File: config.mk
export PLATFORM = ihp-sg13g2
export DESIGN_NAME = fp_mul_pipe
export DESIGN_NICKNAME = d
export VERILOG_FILES = /design/src/rtl/fp_pkg.sv /design/src/rtl/fp_mant_mul.sv /design/src/rtl/fp_mul_pipe.sv
export SDC_FILE = /design/constraint.sdc
export NUM_CORES = 2
export LEC_CHECK = 0
export ABC_CLOCK_PERIOD_IN_PS = 5000
export BUFFER_PORTS_ARGS = -buffer_cell sg13g2_buf_2
export CAP_MARGIN = 25
export CORE_MARGIN = 20
export CORE_UTILIZATION = 34
export CTS_BUF_LIST = sg13g2_buf_4 sg13g2_buf_8 sg13g2_buf_16
export DETAILED_ROUTE_END_ITERATION = 10
export REMOVE_ABC_BUFFERS = 1
export SETUP_SLACK_MARGIN = 0.2
export SYNTH_ARGS = -nofsm -noshare
export SYNTH_HDL_FRONTEND = slang
export SYNTH_HIERARCHICAL = 1
export SYNTH_SLANG_ARGS = --single-unit
File: constraint.sdc
create_clock -name clk -period 5 [get_ports clk]
set_clock_uncertainty 0.15 [all_clocks]
set_input_delay 0.25 -clock clk [delete_from_list [all_inputs] [get_ports clk]]
set_output_delay 0.25 -clock clk [all_outputs]
set_load 0.01 [all_outputs]
File: src/rtl/fp_pkg.sv
// Shared definitions for the parametrised floating-point datapath:
// format helpers, operand classes, flag positions and the canonical quiet NaN.
package fp_pkg;

    typedef enum logic [2:0] {
        ZERO,
        NORM,
        INF,
        QNAN,
        SNAN
    } fp_class_t;

    localparam int FLG_INV = 3;
    localparam int FLG_OVF = 2;
    localparam int FLG_UNF = 1;
    localparam int FLG_NX  = 0;

    function automatic int fpWidth(input int expW, input int manW);
        return 1 + expW + manW;
    endfunction

    function automatic int fpBias(input int expW);
        return (1 << (expW - 1)) - 1;
    endfunction

    // Positive sign, all-ones exponent, only the mantissa MSB set; callers slice to their width.
    function automatic logic [63:0] fpQnan(input int expW, input int manW);
        logic [63:0] r;
        r = ((64'd1 << expW) - 64'd1) << manW;
        r = r | (64'd1 << (manW - 1));
        return r;
    endfunction

endpackage

File: src/rtl/fp_mant_mul.sv
// Combinational unsigned significand multiplier, kept separate so a
// Dadda-tree implementation can replace it without touching the pipeline.
module fp_mant_mul #(
    parameter int N = 24
) (
    input  logic [N-1:0]   x_i,
    input  logic [N-1:0]   y_i,
    output logic [2*N-1:0] p_o
);

    assign p_o = {{N{1'b0}}, x_i} * {{N{1'b0}}, y_i};

endmodule

File: src/rtl/fp_mul_pipe.sv
// Pipelined floating-point multiplier: operand register, then classify,
// multiply and normalise/round/pack stages, all advanced by one global enable.
module fp_mul_pipe
    import fp_pkg::*;
#(
    parameter int EXP_W = 8,
    parameter int MAN_W = 23,
    localparam int W    = fpWidth(EXP_W, MAN_W),
    localparam int BIAS = fpBias(EXP_W)
) (
    input  logic         clk,
    input  logic         rst,
    input  logic         in_valid,
    output logic         in_ready,
    input  logic [W-1:0] a,
    input  logic [W-1:0] b,
    output logic         out_valid,
    input  logic         out_ready,
    output logic [W-1:0] z,
    output logic [3:0]   flags
);

    localparam int SW = MAN_W + 1;
    localparam int PW = 2 * SW;
    localparam int EW = EXP_W + 2;
    localparam logic signed [EW-1:0] EXP_SAT   = EW'((1 << EXP_W) - 1);
    localparam logic [63:0]          QNAN_WIDE = fpQnan(EXP_W, MAN_W);
    localparam logic [W-1:0]         QNAN_Z    = QNAN_WIDE[W-1:0];

    function automatic fp_class_t classify(input logic [EXP_W-1:0] e, input logic [MAN_W-1:0] m);
        if (e == '0) return ZERO;
        if (e != '1) return NORM;
        if (m == '0) return INF;
        return m[MAN_W-1] ? QNAN : SNAN;
    endfunction

    logic en;
    logic outValid_q;
    logic [W-1:0] z_q;
    logic [3:0] flags_q;

    // A stalled output freezes every stage, so bubbles are held in place too.
    assign en        = !outValid_q || out_ready;
    assign in_ready  = en;
    assign out_valid = outValid_q;
    assign z         = z_q;
    assign flags     = flags_q;

    logic opValid_q;
    logic [W-1:0] opA_q, opB_q;

    always_ff @(posedge clk or posedge rst) begin
        if (rst) begin
            opValid_q <= 1'b0;
            opA_q     <= '0;
            opB_q     <= '0;
        end else if (en) begin
            opValid_q <= in_valid;
            opA_q     <= a;
            opB_q     <= b;
        end
    end

    logic [EXP_W-1:0] expA, expB;
    fp_class_t clsA, clsB;
    logic sign1, anyNan, anySnan, infZero, special1;
    logic signed [EW-1:0] exp1;
    logic [W-1:0] specZ1;
    logic [3:0] specF1;

    assign expA  = opA_q[W-2 -: EXP_W];
    assign expB  = opB_q[W-2 -: EXP_W];
    assign clsA  = classify(expA, opA_q[MAN_W-1:0]);
    assign clsB  = classify(expB, opB_q[MAN_W-1:0]);
    assign sign1 = opA_q[W-1] ^ opB_q[W-1];
    assign exp1  = EW'(expA) + EW'(expB) - EW'(BIAS);

    // Special operands are resolved here and ride the pipe to keep latency uniform.
    always_comb begin
        anyNan   = (clsA == QNAN) || (clsA == SNAN) || (clsB == QNAN) || (clsB == SNAN);
        anySnan  = (clsA == SNAN) || (clsB == SNAN);
        infZero  = ((clsA == INF) && (clsB == ZERO)) || ((clsA == ZERO) && (clsB == INF));
        special1 = 1'b1;
        specZ1   = '0;
        specF1   = '0;
        if (anyNan || infZero) begin
            specZ1          = QNAN_Z;
            specF1[FLG_INV] = anySnan || infZero;
        end else if ((clsA == INF) || (clsB == INF)) begin
            specZ1 = {sign1, {EXP_W{1'b1}}, {MAN_W{1'b0}}};
        end else if ((clsA == ZERO) || (clsB == ZERO)) begin
            specZ1 = {sign1, {(W-1){1'b0}}};
        end else begin
            special1 = 1'b0;
        end
    end

    logic s1Valid_q, s1Sign_q, s1Special_q;
    logic signed [EW-1:0] s1Exp_q;
    logic [SW-1:0] s1ManA_q, s1ManB_q;
    logic [W-1:0] s1SpecZ_q;
    logic [3:0] s1SpecF_q;

    always_ff @(posedge clk or posedge rst) begin
        if (rst) begin
            s1Valid_q   <= 1'b0;
            s1Sign_q    <= 1'b0;
            s1Special_q <= 1'b0;
            s1Exp_q     <= '0;
            s1ManA_q    <= '0;
            s1ManB_q    <= '0;
            s1SpecZ_q   <= '0;
            s1SpecF_q   <= '0;
        end else if (en) begin
            s1Valid_q   <= opValid_q;
            s1Sign_q    <= sign1;
            s1Special_q <= special1;
            s1Exp_q     <= exp1;
            s1ManA_q    <= {1'b1, opA_q[MAN_W-1:0]};
            s1ManB_q    <= {1'b1, opB_q[MAN_W-1:0]};
            s1SpecZ_q   <= specZ1;
            s1SpecF_q   <= specF1;
        end
    end

    logic [PW-1:0] prod2;

    fp_mant_mul #(.N(SW)) uMantMul (
        .x_i(s1ManA_q),
        .y_i(s1ManB_q),
        .p_o(prod2)
    );

    logic s2Valid_q, s2Sign_q, s2Special_q;
    logic signed [EW-1:0] s2Exp_q;
    logic [PW-1:0] s2Prod_q;
    logic [W-1:0] s2SpecZ_q;
    logic [3:0] s2SpecF_q;

    always_ff @(posedge clk or posedge rst) begin
        if (rst) begin
            s2Valid_q   <= 1'b0;
            s2Sign_q    <= 1'b0;
            s2Special_q <= 1'b0;
            s2Exp_q     <= '0;
            s2Prod_q    <= '0;
            s2SpecZ_q   <= '0;
            s2SpecF_q   <= '0;
        end else if (en) begin
            s2Valid_q   <= s1Valid_q;
            s2Sign_q    <= s1Sign_q;
            s2Special_q <= s1Special_q;
            s2Exp_q     <= s1Exp_q;
            s2Prod_q    <= prod2;
            s2SpecZ_q   <= s1SpecZ_q;
            s2SpecF_q   <= s1SpecF_q;
        end
    end

    logic [PW-2:0] prodN;
    logic signed [EW-1:0] expN, expR;
    logic [MAN_W-1:0] manT, manF;
    logic [MAN_W:0] manR;
    logic guardBit, stickyBit, roundUp;
    logic [W-1:0] z_d;
    logic [3:0] flags_d;

    // prodN drops the leading one, so its top MAN_W bits are the kept mantissa.
    always_comb begin
        prodN     = s2Prod_q[PW-1] ? s2Prod_q[PW-2:0] : {s2Prod_q[PW-3:0], 1'b0};
        expN      = s2Exp_q + EW'(s2Prod_q[PW-1]);
        manT      = prodN[PW-2 -: MAN_W];
        guardBit  = prodN[MAN_W];
        stickyBit = |prodN[MAN_W-1:0];
        roundUp   = guardBit && (stickyBit || manT[0]);
        manR      = {1'b0, manT} + (MAN_W+1)'(roundUp);
        expR      = expN + EW'(manR[MAN_W]);
        manF      = manR[MAN_W] ? '0 : manR[MAN_W-1:0];
        z_d       = {s2Sign_q, expR[EXP_W-1:0], manF};
        flags_d   = '0;
        flags_d[FLG_NX] = guardBit || stickyBit;
        if (s2Special_q) begin
            z_d     = s2SpecZ_q;
            flags_d = s2SpecF_q;
        end else if (expR >= EXP_SAT) begin
            z_d              = {s2Sign_q, {EXP_W{1'b1}}, {MAN_W{1'b0}}};
            flags_d          = '0;
            flags_d[FLG_OVF] = 1'b1;
            flags_d[FLG_NX]  = 1'b1;
        end else if (expR[EW-1] || (expR == '0)) begin
            z_d              = {s2Sign_q, {(W-1){1'b0}}};
            flags_d          = '0;
            flags_d[FLG_UNF] = 1'b1;
            flags_d[FLG_NX]  = 1'b1;
        end
    end

    always_ff @(posedge clk or posedge rst) begin
        if (rst) begin
            outValid_q <= 1'b0;
            z_q        <= '0;
            flags_q    <= '0;
        end else if (en) begin
            outValid_q <= s2Valid_q;
            z_q        <= z_d;
            flags_q    <= flags_d;
        end
    end

endmodule

File: ihp-sg13g2_excerpts/config.mk
# Some lines of ihp-sg13g2/config.mk
# A value set with ?= is a default, which the design's own settings replace.
export DONT_USE_CELLS += \
sg13g2_lgcp_1 \
sg13g2_sighold \
sg13g2_slgcp_1 \
sg13g2_dfrbp_2
export IO_PLACER_V ?= Metal2
export IO_PLACER_H ?= Metal3
export MIN_ROUTING_LAYER    ?= Metal2
export MAX_ROUTING_LAYER    ?= Metal5
File: ihp-sg13g2_excerpts/tech.lef
# Some lines of ihp-sg13g2/lef/sg13g2_tech.lef
LAYER Metal2
  TYPE ROUTING ;
  DIRECTION VERTICAL ;
  PITCH 0.48 ;
  WIDTH 0.20 ;
END Metal2
LAYER Metal3
  TYPE ROUTING ;
  DIRECTION HORIZONTAL ;
  PITCH 0.42 ;
  WIDTH 0.20 ;
END Metal3
LAYER Metal4
  TYPE ROUTING ;
  DIRECTION VERTICAL ;
  PITCH 0.48 ;
  WIDTH 0.20 ;
END Metal4
LAYER Metal5
  TYPE ROUTING ;
  DIRECTION HORIZONTAL ;
  PITCH 0.42 ;
  WIDTH 0.20 ;
END Metal5
# Some lines of ihp-sg13g2/lef/sg13g2_stdcell.lef
SITE CoreSite
  CLASS CORE ;
  SIZE 0.48 BY 3.78 ;
END CoreSite
File: ihp-sg13g2_excerpts/setRC.tcl
# Some lines of ihp-sg13g2/setRC.tcl
# kohm/um and pF/um, for estimates until the routed wires are extracted.
set_layer_rc -layer Metal2 -resistance 2.53519E-03 -capacitance 1.69121E-04
set_layer_rc -layer Metal3 -resistance 1.54329E-03 -capacitance 1.82832E-04
set_layer_rc -layer Metal4 -resistance 6.31424E-04 -capacitance 1.66454E-04
set_layer_rc -layer Metal5 -resistance 6.84051E-04 -capacitance 8.57431E-05
set_wire_rc -signal -resistance 2.07259E-03 -capacitance 1.73072E-04
set_wire_rc -clock -resistance 2.48603E-03 -capacitance 1.44812E-04
File: ihp-sg13g2_excerpts/cells.lib
/* An excerpt, not the whole library; the values are those that the flow read. It holds, for a
   selection of cell families, the type with the most instances after synthesis. Some cells of the
   worst setup path after layout are included. Delay tables are given for some arcs of that path.
   Everything else is left out. */
/* ihp-sg13g2/lib/sg13g2_stdcell_typ_1p20V_25C.lib */
library (sg13g2_stdcell_typ_1p20V_25C) {
  delay_model : table_lookup;
  capacitive_load_unit (1,pf);
  leakage_power_unit : "1pW";
  time_unit : "1ns";
  voltage_unit : "1V";
  nom_temperature : 25;
  nom_voltage : 1.2;
  operating_conditions (sg13g2_stdcell_typ_1p20V_25C) {
    process : 1;
    temperature : 25;
    voltage : 1.2;
  }
  lu_table_template (TIMING_DELAY_7x7ds1) {
    variable_1 : input_net_transition;
    variable_2 : total_output_net_capacitance;
  }
  cell (sg13g2_buf_1) {
    area : 7.2576;
    pin (X) {
      direction : "output";
      function : "A";
      max_capacitance : 0.3;
      timing () {
        related_pin : "A";
        timing_sense : positive_unate;
        timing_type : combinational;
        cell_fall (TIMING_DELAY_7x7ds1) {
          index_1 ("0.0186, 0.0966, 0.174, 0.3294, 0.6408, 1.263, 2.5074");
          index_2 ("0.001, 0.0234, 0.039, 0.0648, 0.108, 0.18, 0.3");
          values ( \
            "0.0526983, 0.107891, 0.142774, 0.200168, 0.296146, 0.455843, 0.722237", \
            "0.0854813, 0.142136, 0.177085, 0.234525, 0.330515, 0.491617, 0.756459", \
            "0.105421, 0.163464, 0.198522, 0.256115, 0.352066, 0.511884, 0.778005", \
            "0.132725, 0.194589, 0.229552, 0.287209, 0.383192, 0.54323, 0.809102", \
            "0.16867, 0.237272, 0.27227, 0.32979, 0.425438, 0.585066, 0.851331", \
            "0.212305, 0.292907, 0.329177, 0.387075, 0.482603, 0.641712, 0.908017", \
            "0.262584, 0.362418, 0.402889, 0.463657, 0.559591, 0.719389, 0.985341" \
          );
        }
      }
    }
    pin (A) {
      direction : "input";
      capacitance : 0.00226339;
    }
  }
  cell (sg13g2_mux2_1) {
    area : 18.144;
    pin (X) {
      direction : "output";
      function : "(!S*A0)+(S*A1)";
      max_capacitance : 0.3;
      timing () {
        related_pin : "A1";
        timing_sense : positive_unate;
        timing_type : combinational;
        cell_fall (TIMING_DELAY_7x7ds1) {
          index_1 ("0.0186, 0.0966, 0.174, 0.3294, 0.6408, 1.263, 2.5074");
          index_2 ("0.001, 0.0234, 0.039, 0.0648, 0.108, 0.18, 0.3");
          values ( \
            "0.0969935, 0.171768, 0.209285, 0.267736, 0.364094, 0.52397, 0.790293", \
            "0.128675, 0.204437, 0.242149, 0.300674, 0.397011, 0.557194, 0.823168", \
            "0.152699, 0.230586, 0.268573, 0.327502, 0.423945, 0.58401, 0.850178", \
            "0.188545, 0.271794, 0.310339, 0.370033, 0.467021, 0.627078, 0.893433", \
            "0.239042, 0.332715, 0.372456, 0.432614, 0.529993, 0.690466, 0.957403", \
            "0.306832, 0.41617, 0.459313, 0.521213, 0.618894, 0.779639, 1.04617", \
            "0.400154, 0.532625, 0.581955, 0.649399, 0.748703, 0.910653, 1.17651" \
          );
        }
      }
    }
    pin (A0) {
      direction : "input";
      capacitance : 0.00278055;
    }
    pin (A1) {
      direction : "input";
      capacitance : 0.00288461;
    }
    pin (S) {
      direction : "input";
      capacitance : 0.00505031;
    }
  }
  cell (sg13g2_nand2_1) {
    area : 7.2576;
    cell_leakage_power : 81.2456;
    pin (Y) {
      direction : "output";
      function : "!(A*B)";
      max_capacitance : 0.3;
    }
    pin (A) {
      direction : "input";
      capacitance : 0.00288593;
    }
    pin (B) {
      direction : "input";
      capacitance : 0.00297812;
    }
  }
  cell (sg13g2_nand2_2) {
    area : 10.8864;
    pin (Y) {
      direction : "output";
      function : "!(A*B)";
      max_capacitance : 0.6;
      timing () {
        related_pin : "B";
        timing_sense : negative_unate;
        timing_type : combinational;
        cell_fall (TIMING_DELAY_7x7ds1) {
          index_1 ("0.0186, 0.0966, 0.174, 0.3294, 0.6408, 1.263, 2.5074");
          index_2 ("0.001, 0.0468, 0.078, 0.1296, 0.216, 0.36, 0.6");
          values ( \
            "0.0335398, 0.133185, 0.199677, 0.309473, 0.493418, 0.799786, 1.31017", \
            "0.0573555, 0.170153, 0.237361, 0.347459, 0.53152, 0.838136, 1.34871", \
            "0.0707263, 0.201703, 0.271956, 0.383336, 0.567648, 0.874229, 1.38559", \
            "0.0874377, 0.253501, 0.332187, 0.450887, 0.638709, 0.946017, 1.45676", \
            "0.109149, 0.33448, 0.431088, 0.567201, 0.771483, 1.08904, 1.60204", \
            "0.141235, 0.454795, 0.580609, 0.752435, 0.993675, 1.34648, 1.8855", \
            "0.190172, 0.620193, 0.797667, 1.02807, 1.33693, 1.76615, 2.37824" \
          );
        }
      }
    }
    pin (A) {
      direction : "input";
      capacitance : 0.00559162;
    }
    pin (B) {
      direction : "input";
      capacitance : 0.00571313;
    }
  }
  cell (sg13g2_o21ai_1) {
    area : 9.072;
    cell_leakage_power : 126.64;
    pin (Y) {
      direction : "output";
      function : "!((A1+A2)*B1)";
      max_capacitance : 0.3;
    }
    pin (A1) {
      direction : "input";
      capacitance : 0.00337155;
    }
    pin (A2) {
      direction : "input";
      capacitance : 0.0033406;
    }
    pin (B1) {
      direction : "input";
      capacitance : 0.00320963;
    }
  }
  cell (sg13g2_xnor2_1) {
    area : 14.5152;
    cell_leakage_power : 194.767;
    pin (Y) {
      direction : "output";
      function : "!(A^B)";
      max_capacitance : 0.3;
    }
    pin (A) {
      direction : "input";
      capacitance : 0.00562179;
    }
    pin (B) {
      direction : "input";
      capacitance : 0.00508831;
    }
  }
}
# Word-level counts from Yosys, hierarchy flattened
# Index checks and enable logic that the tools add are counted.
# totals
register_bits	290
input_bits	68
output_inout_bits	38
word_cells	103
# op_classes
n_addsub	5
mul	1
n_lt_le_gt_ge	1
eq_ne	8
n_mux	41
bitwise	1
reduce_logical	25
# ops
op	count
32-bit 2-to-1 mux	4
31-bit 2-to-1 mux	2
24-bit by 24-bit multiplier with 48-bit output	1
47-bit 2-to-1 mux	1
23-bit logical NOT	2
3-bit 2-to-1 mux	15
23-bit by 1-bit adder with 24-bit output	1
23-bit 2-to-1 mux	1
23-bit OR reduction	1
10-bit by 1-bit adder with 10-bit output	2
8-bit logical NOT	2
1-bit 2-to-1 mux	16
8-bit inequality test (second input constant)	2
1-bit logical OR	13
3-bit by 2-bit equality test with 1-bit output (second input constant)	4
10-bit by 9-bit greater-or-equal comparator with 1-bit output (second input constant)	1
10-bit logical NOT	1
9-bit by 7-bit subtractor with 10-bit output (second input constant)	1
8-bit by 8-bit adder with 9-bit output	1
3-bit equality test (second input constant)	2
3-bit logical NOT	2
4-bit 2-to-1 mux	1
1-bit logical AND	3
2-bit 2-to-1 mux	1
2 further kinds	2

# Depth between registers and ports, before layout
# depth
depth_word	14
depth_mapped	40
ltp_nobuf	30

# Hierarchy
# The synthesis kept the hierarchy.
# by_module_without_submodules
module	instances	cells_each	area_each_um2	seq_area_each_um2
fp_mant_mul	1	4881	50908.9	0.0
fp_mul_pipe	1	907	19328.3	11316.4

# Worst setup path after synthesis
# No wires, ideal clock.
# synth_timing
path_kind	reg2reg
startpoint	register s1ManB_q[6]
endpoint	register s2Prod_q[47]
setup_ns	0.130
arrival_ns	4.209
required_time_ns	4.720
path_slack_ns	0.512
path_stages_with_launch	36
path_buffers	5
period_less_slack_ns	4.488
path_cell_list	dfrbpq_1 -> buf_4 -> buf_4 -> a22oi_1 -> o21ai_1 -> xor2_1 -> xor2_1 -> or3_1 -> and3_1 -> buf_1 -> or2_1 -> buf_1 -> xnor2_1 -> xnor2_1 -> xnor2_1 -> mux2_1 -> a221oi_1 -> nand3_1 -> a21oi_2 -> nor4_2 -> nor4_2 -> a221oi_1 -> buf_4 -> o21ai_1 -> a21oi_1 -> o21ai_1 -> a21o_2 -> a21o_2 -> a21oi_2 -> o21ai_1 -> a21oi_2 -> or2_1 -> a221oi_1 -> or3_1 -> nand2_1 -> o21ai_1
# synth_via
elab_chain_cells	1
# synth_rtl
item	line_no	rtl
start, declared	fp_mul_pipe.sv:100	logic [SW-1:0] s1ManA_q, s1ManB_q;
start signal, assigned	fp_mul_pipe.sv:120	s1ManB_q <= {1'b1, opB_q[MAN_W-1:0]};
24-bit by 24-bit multiplier with 48-bit output	fp_mant_mul.sv:11	assign p_o = {{N{1'b0}}, x_i} * {{N{1'b0}}, y_i};
named net prod2[47]	fp_mul_pipe.sv:126	logic [PW-1:0] prod2;
end signal, assigned	fp_mul_pipe.sv:154	s2Prod_q <= prod2;
end, declared	fp_mul_pipe.sv:136	logic [PW-1:0] s2Prod_q;
# The timed path passes the listed nets, and every way through them passes these cells.
# A chain may end at the register's enable or synchronous reset.

# Worst setup path after layout
# layout_timing
startpoint	register s1ManB_q[9]
endpoint	register s2Prod_q[13]
# Same word-level chain as after synthesis.

# The excerpt's cells in the synthesized netlist
# synth_cell_usage
lib_cell	count	area_um2
nand2_1	940	6822.1
xnor2_1	804	11670.2
o21ai_1	544	4935.2
buf_1	334	2424.0
mux2_1	229	4155.0
nand2_2	10	108.9
other types (32)	2927	40121.8
all cells	5788	70237.2

# Worst setup path after layout, arc by arc
# Extracted parasitics: loads include the wires, and delays are computed at the effective capacitance, not at the whole load.
# layout_launch
path_kind	reg2reg
launch_clk_at_ns	0.2665
# layout_path_arcs
lib_cell	pins	edges	wire_delay_in_ns	input_transition_ns	output_load_pF	arc_delay_ns
dfrbpq_2	CLK -> Q	rise -> rise	0.0000	0.0272	0.0363	0.2266
buf_4	A -> X	rise -> rise	0.0005	0.0840	0.0318	0.1309
nand4_1	D -> Y	rise -> fall	0.0011	0.0488	0.0075	0.1453
buf_2	A -> X	fall -> fall	0.0001	0.1170	0.0197	0.1294
or2_1	A -> X	fall -> fall	0.0001	0.0442	0.0099	0.1281
a21o_1	A2 -> X	fall -> fall	0.0001	0.0469	0.0138	0.1488
nand3_1	C -> Y	fall -> rise	0.0002	0.0588	0.0059	0.0627
mux2_1	A1 -> X	rise -> rise	0.0001	0.0498	0.0087	0.1124
a21o_1	A2 -> X	rise -> rise	0.0001	0.0519	0.0178	0.1519
nand2_2	B -> Y	rise -> fall	0.0002	0.0840	0.0102	0.0758
xnor2_1	A -> Y	fall -> fall	0.0001	0.0525	0.0111	0.1302
buf_2	A -> X	fall -> fall	0.0000	0.0833	0.0065	0.0986
[31 not listed]	--	--	--	--	--	--
buf_1	A -> X	fall -> fall	0.0001	0.0333	0.0041	0.0664
buf_2	A -> X	fall -> fall	0.0000	0.0230	0.0110	0.0765
buf_1	A -> X	fall -> fall	0.0002	0.0293	0.0041	0.0649
buf_1	A -> X	fall -> fall	0.0000	0.0230	0.0070	0.0694
buf_1	A -> X	fall -> fall	0.0001	0.0309	0.0045	0.0666
buf_1	A -> X	fall -> fall	0.0001	0.0242	0.0064	0.0684
buf_1	A -> X	fall -> fall	0.0001	0.0292	0.0040	0.0645
buf_2	A -> X	fall -> fall	0.0000	0.0226	0.0100	0.0750
nor2_2	B -> Y	fall -> rise	0.0001	0.0280	0.0053	0.0470
o21ai_1	A1 -> Y	rise -> fall	0.0000	0.0488	0.0067	0.0816
xnor2_1	A -> Y	fall -> fall	0.0000	0.0590	0.0062	0.1123
mux2_1	A1 -> X	fall -> fall	0.0001	0.0610	0.0017	0.1165
# layout_path_end
arrival_ns	5.3224
required_time_ns	5.0008
path_slack_ns	-0.3216

==> key figures <==
Global routing
  • Gr usage total: 8.368%
  • Vias in the first global route: 39553
  • Initial antenna violation count: 1
  • Congestion Overflow GR: 0
  • Largest net degree at the start of global routing: 9
  • Global-route wire length before repair: 255.1 mm

Timing
  • Worst hold slack: 57.49 ps
  • Max-fanout violation count: 0
  • Post-route setup slack: -321.6 ps
  • Fin crit share: 106.4%
  • Fin. Hold Viols: 0
  • Slew Limit Fails: 0
  • Max transition margin: 70.39%
  • Setup violators final: 8
  • Setup TNS: -1052 ps
  • Fmax: 0.1879 GHz
  • RSZ-0062 raised after global routing: true
  • Worst-Margin Slew: 742.6 ps
  • Final worst path period need: 5322 ps

Clock network
  • CTS HTree Levels: 3
  • Clk sinks: 231
  • Bufs on Longest Clock Path: 3
  • TritonCTS Buffers: 38
  • Clock slew at reported path FFs: 30 ps
  • Worst-skew pair later-pin latency: 290 ps
  • CTS tree: built
  • Root Driver: buf_16

Die
  • Die Y-Extent: 494.5 um
  • Starting density of the core: 34.39%
  • Chip Width: 494.5 um
  • Core footprint: 204300 um2
  • Die ar.: 244600 um2
  • Num ports: 106
  • N_taps: 0
  • Num rows: 119

Synthesis
  • Synth cell types: 38
  • Synth Flop Type: dfrbpq_1
  • Cells after Synth: 5788
  • Top cells by area, synth: xnor2_1 (17%), dfrbpq_1 (16%), nand2_1 (9.7%)
  • Synth area leader: xnor2_1
  • Average instance area after synthesis: 12.14 um2
  • Flops & latches, synth: 231
  • Synth warnings: 4
  • Sequential element share of the synthesized area: 16.11%
  • Area fraction of the dominant cell type after synthesis: 16.62%
  • Synthesized cell area: 70240 um2

Routing
  • Metal3 wire length: 68.04 mm
  • Initial DRC count: 2576
  • Drc violations: 0
  • Metal2 Routed Length: 86.20 mm
  • Iteration count of the initial detailed-routing pass: 5
  • Wire length on Metal4: 9.962 mm
  • WL final: 164.3 mm
  • Detail Route Antenna Nets: 0
  • Vias per inst: 6.131
  • Vias: 41954
  • Routed WL per cell: 24.01 um

Critical path
  • CP Class: register to register
  • Most frequent CP cell: buf_1
  • Worst setup startpoint: s1ManB_q[9]$_DFFE_PP0P_
  • Worst R2R End: s2Prod_q[13]$_DFFE_PP0P_
  • CP endpoint: s2Prod_q[13]$_DFFE_PP0P_
  • Slowest cell on the critical path: xor2_1
  • CP Data Required Time: 5000 ps
  • Reg2Reg Depth: 54
  • Crit end category: register
  • Max Fanout on Critical Path: 8
  • Crit path largest cell delay: 270 ps
  • Reg-to-reg setup timing slack: -320 ps
  • Worst reg2reg startpoint: s1ManB_q[9]$_DFFE_PP0P_
  • CP Launch Type: register
  • Worst EP arrival: 5320 ps

Min path
  • Hold depth: 2
  • Worst hold path type: primary input to register

Layout
  • Nets: 6909
  • Ant. Diodes: 0
  • Filler instances: 13107
  • Non-Filler Instances: 6843
  • P&R area growth vs syn: 14.32%
  • Share of layout cells above drive strength 1: 8.184%

Placed design
  • Routability Congestion: 0.4647
  • Placed cells: 6484
  • Final HPWL DP: 133.9 mm
  • # port buffers: 105

Status
  • Outcome: finished, violations left
  • Failing checks: negative setup slack

Job
  • MaxCap Viol Count: 0
==> placed cells by master, fill, tap and decap left out, types with 126 or more instances in the layout <==
cell	Yosys	final
and2_1	202	200
o21ai_1	544	544
or2_1	154	154
nor2_1	366	359
mux2_1	229	229
a22oi_1	146	146
a21oi_1	306	290
nand2_1	940	921
a21o_1	135	134
xor2_1	272	272
nand4_1	126	126
dfrbpq_1	231	215
buf_1	334	1127
xnor2_1	804	804
buf_2	95	289
==> per-layer routing <==
layer   vias to the layer above  part of all wire (%)  track usage, %
Metal2                    18977                    52           21.22
Metal4                       21                   6.1          0.3637
Metal1                    21501                     -               -
Metal5                        -                 0.072               0
Metal3                     1455                    41           12.73
==> sequential cells by signal (all words and copies together), names as in the netlist, 10 cells and up <==
| signal | cells |
|---|---|
| s2Prod_q | 48 |
| opA_q | 32 |
| opB_q | 32 |
| z | 32 |
| s1ManA_q | 24 |
| s1ManB_q | 23 |
| s1Exp_q | 10 |
| s2Exp_q | 10 |
==> cells by family after synthesis <==
| group | Yosys count | synth area share (%) |
|---|---|---|
| and+or+nand+nor | 2351 | 28.41 |
| buffers and inverters | 706 | 10.32 |
| DFF | 231 | 16.11 |
| AOI/OAI and AO/OA | 1194 | 16.98 |
| muxes | 230 | 5.944 |
| xor gates and xnor gates | 1076 | 22.24 |
==> critical path, delay by kind of cell, from the launching register on <==
family / cells / cell delay, ps
XOR/XNOR: 3 / 510
AND/OR/NAND/NOR: 5 / 470
buffers and inverters: 39 / 2970
flip-flops: 1 / 230
AO/OA/AOI/OAI: 5 / 680
multiplexers: 2 / 230
==> what timing repair did <==
item,in CTS,in global routing
endpoints found under the setup margin,11,19
gates cloned,0,0
gates resized for setup,133,59
hold buffers,59,5
endpoints found under the hold margin,59,5
pin swaps,188,105
setup buffers,191,62
==> stage by stage <==
step           util, %  area (um2)  worst slack (ps)
5_1_grt          39.31       80300            -590.3
2_1_floorplan        -       63680             -1084
3_5_place_dp     36.52       74600            -284.4
6_report         39.31       80300            -321.6
4_1_cts          38.92       79500             121.4
3_3_place_gp     36.52       74590            -193.3
==> area by class of cell <==
cell class                      instances  area [um2]  share of cell area [%]
Multi-Input combinational cell       4851       52040                   64.80
Timing Repair Buffer                 1594       14370                   17.89
Sequential cell                       231       11350                   14.13
Clock buffer                           41        1860                   2.316
Inverter                              125       684.0                  0.8518
Clock inverter                          1       5.443                0.006778
==> worst min-delay path by stage <==
stage / start / to / slack (ps)
after floorplan: s1Exp_q[4]$_DFFE_PP0P_ / s1Exp_q[4]$_DFFE_PP0P_ / 110
after global placement: s2Valid_q$_DFFE_PP0P_ / out_valid$_DFFE_PP0P_ / 120
after detailed placement: s2Valid_q$_DFFE_PP0P_ / out_valid$_DFFE_PP0P_ / 130
after CTS: b[24] / opB_q[24]$_DFFE_PP0P_ / 0.8
after global routing: a[13] / opA_q[13]$_DFFE_PP0P_ / 5
final: a[13] / opA_q[13]$_DFFE_PP0P_ / 60
==> Yosys cell counts, types with 2 or more instances <==
| library cell | instances |
|---|---|
| nand2_1 | 940 |
| xnor2_1 | 804 |
| o21ai_1 | 544 |
| nor2_1 | 366 |
| buf_1 | 334 |
| a21oi_1 | 306 |
| xor2_1 | 272 |
| dfrbpq_1 | 231 |
| mux2_1 | 229 |
| and2_1 | 202 |
| or2_1 | 154 |
| a22oi_1 | 146 |
| a21o_1 | 135 |
| nand4_1 | 126 |
| inv_1 | 123 |
| nand3_1 | 107 |
| nand2b_1 | 96 |
| buf_2 | 95 |
| nor2b_1 | 84 |
| buf_8 | 81 |
| nor3_1 | 77 |
| buf_4 | 60 |
| a221oi_1 | 55 |
| and3_1 | 39 |
| nor4_1 | 39 |
| nand3b_1 | 32 |
| or3_1 | 32 |
| and4_1 | 27 |
| buf_16 | 11 |
| nand2_2 | 10 |
| or4_1 | 9 |
| nor4_2 | 7 |
| a21oi_2 | 5 |
| a21o_2 | 3 |
| inv_2 | 2 |
| nor2_2 | 2 |
| nor3_2 | 2 |
Power is not shown: default switching activity piles up to over one toggle a cycle in this logic, so the estimate is an artifact.
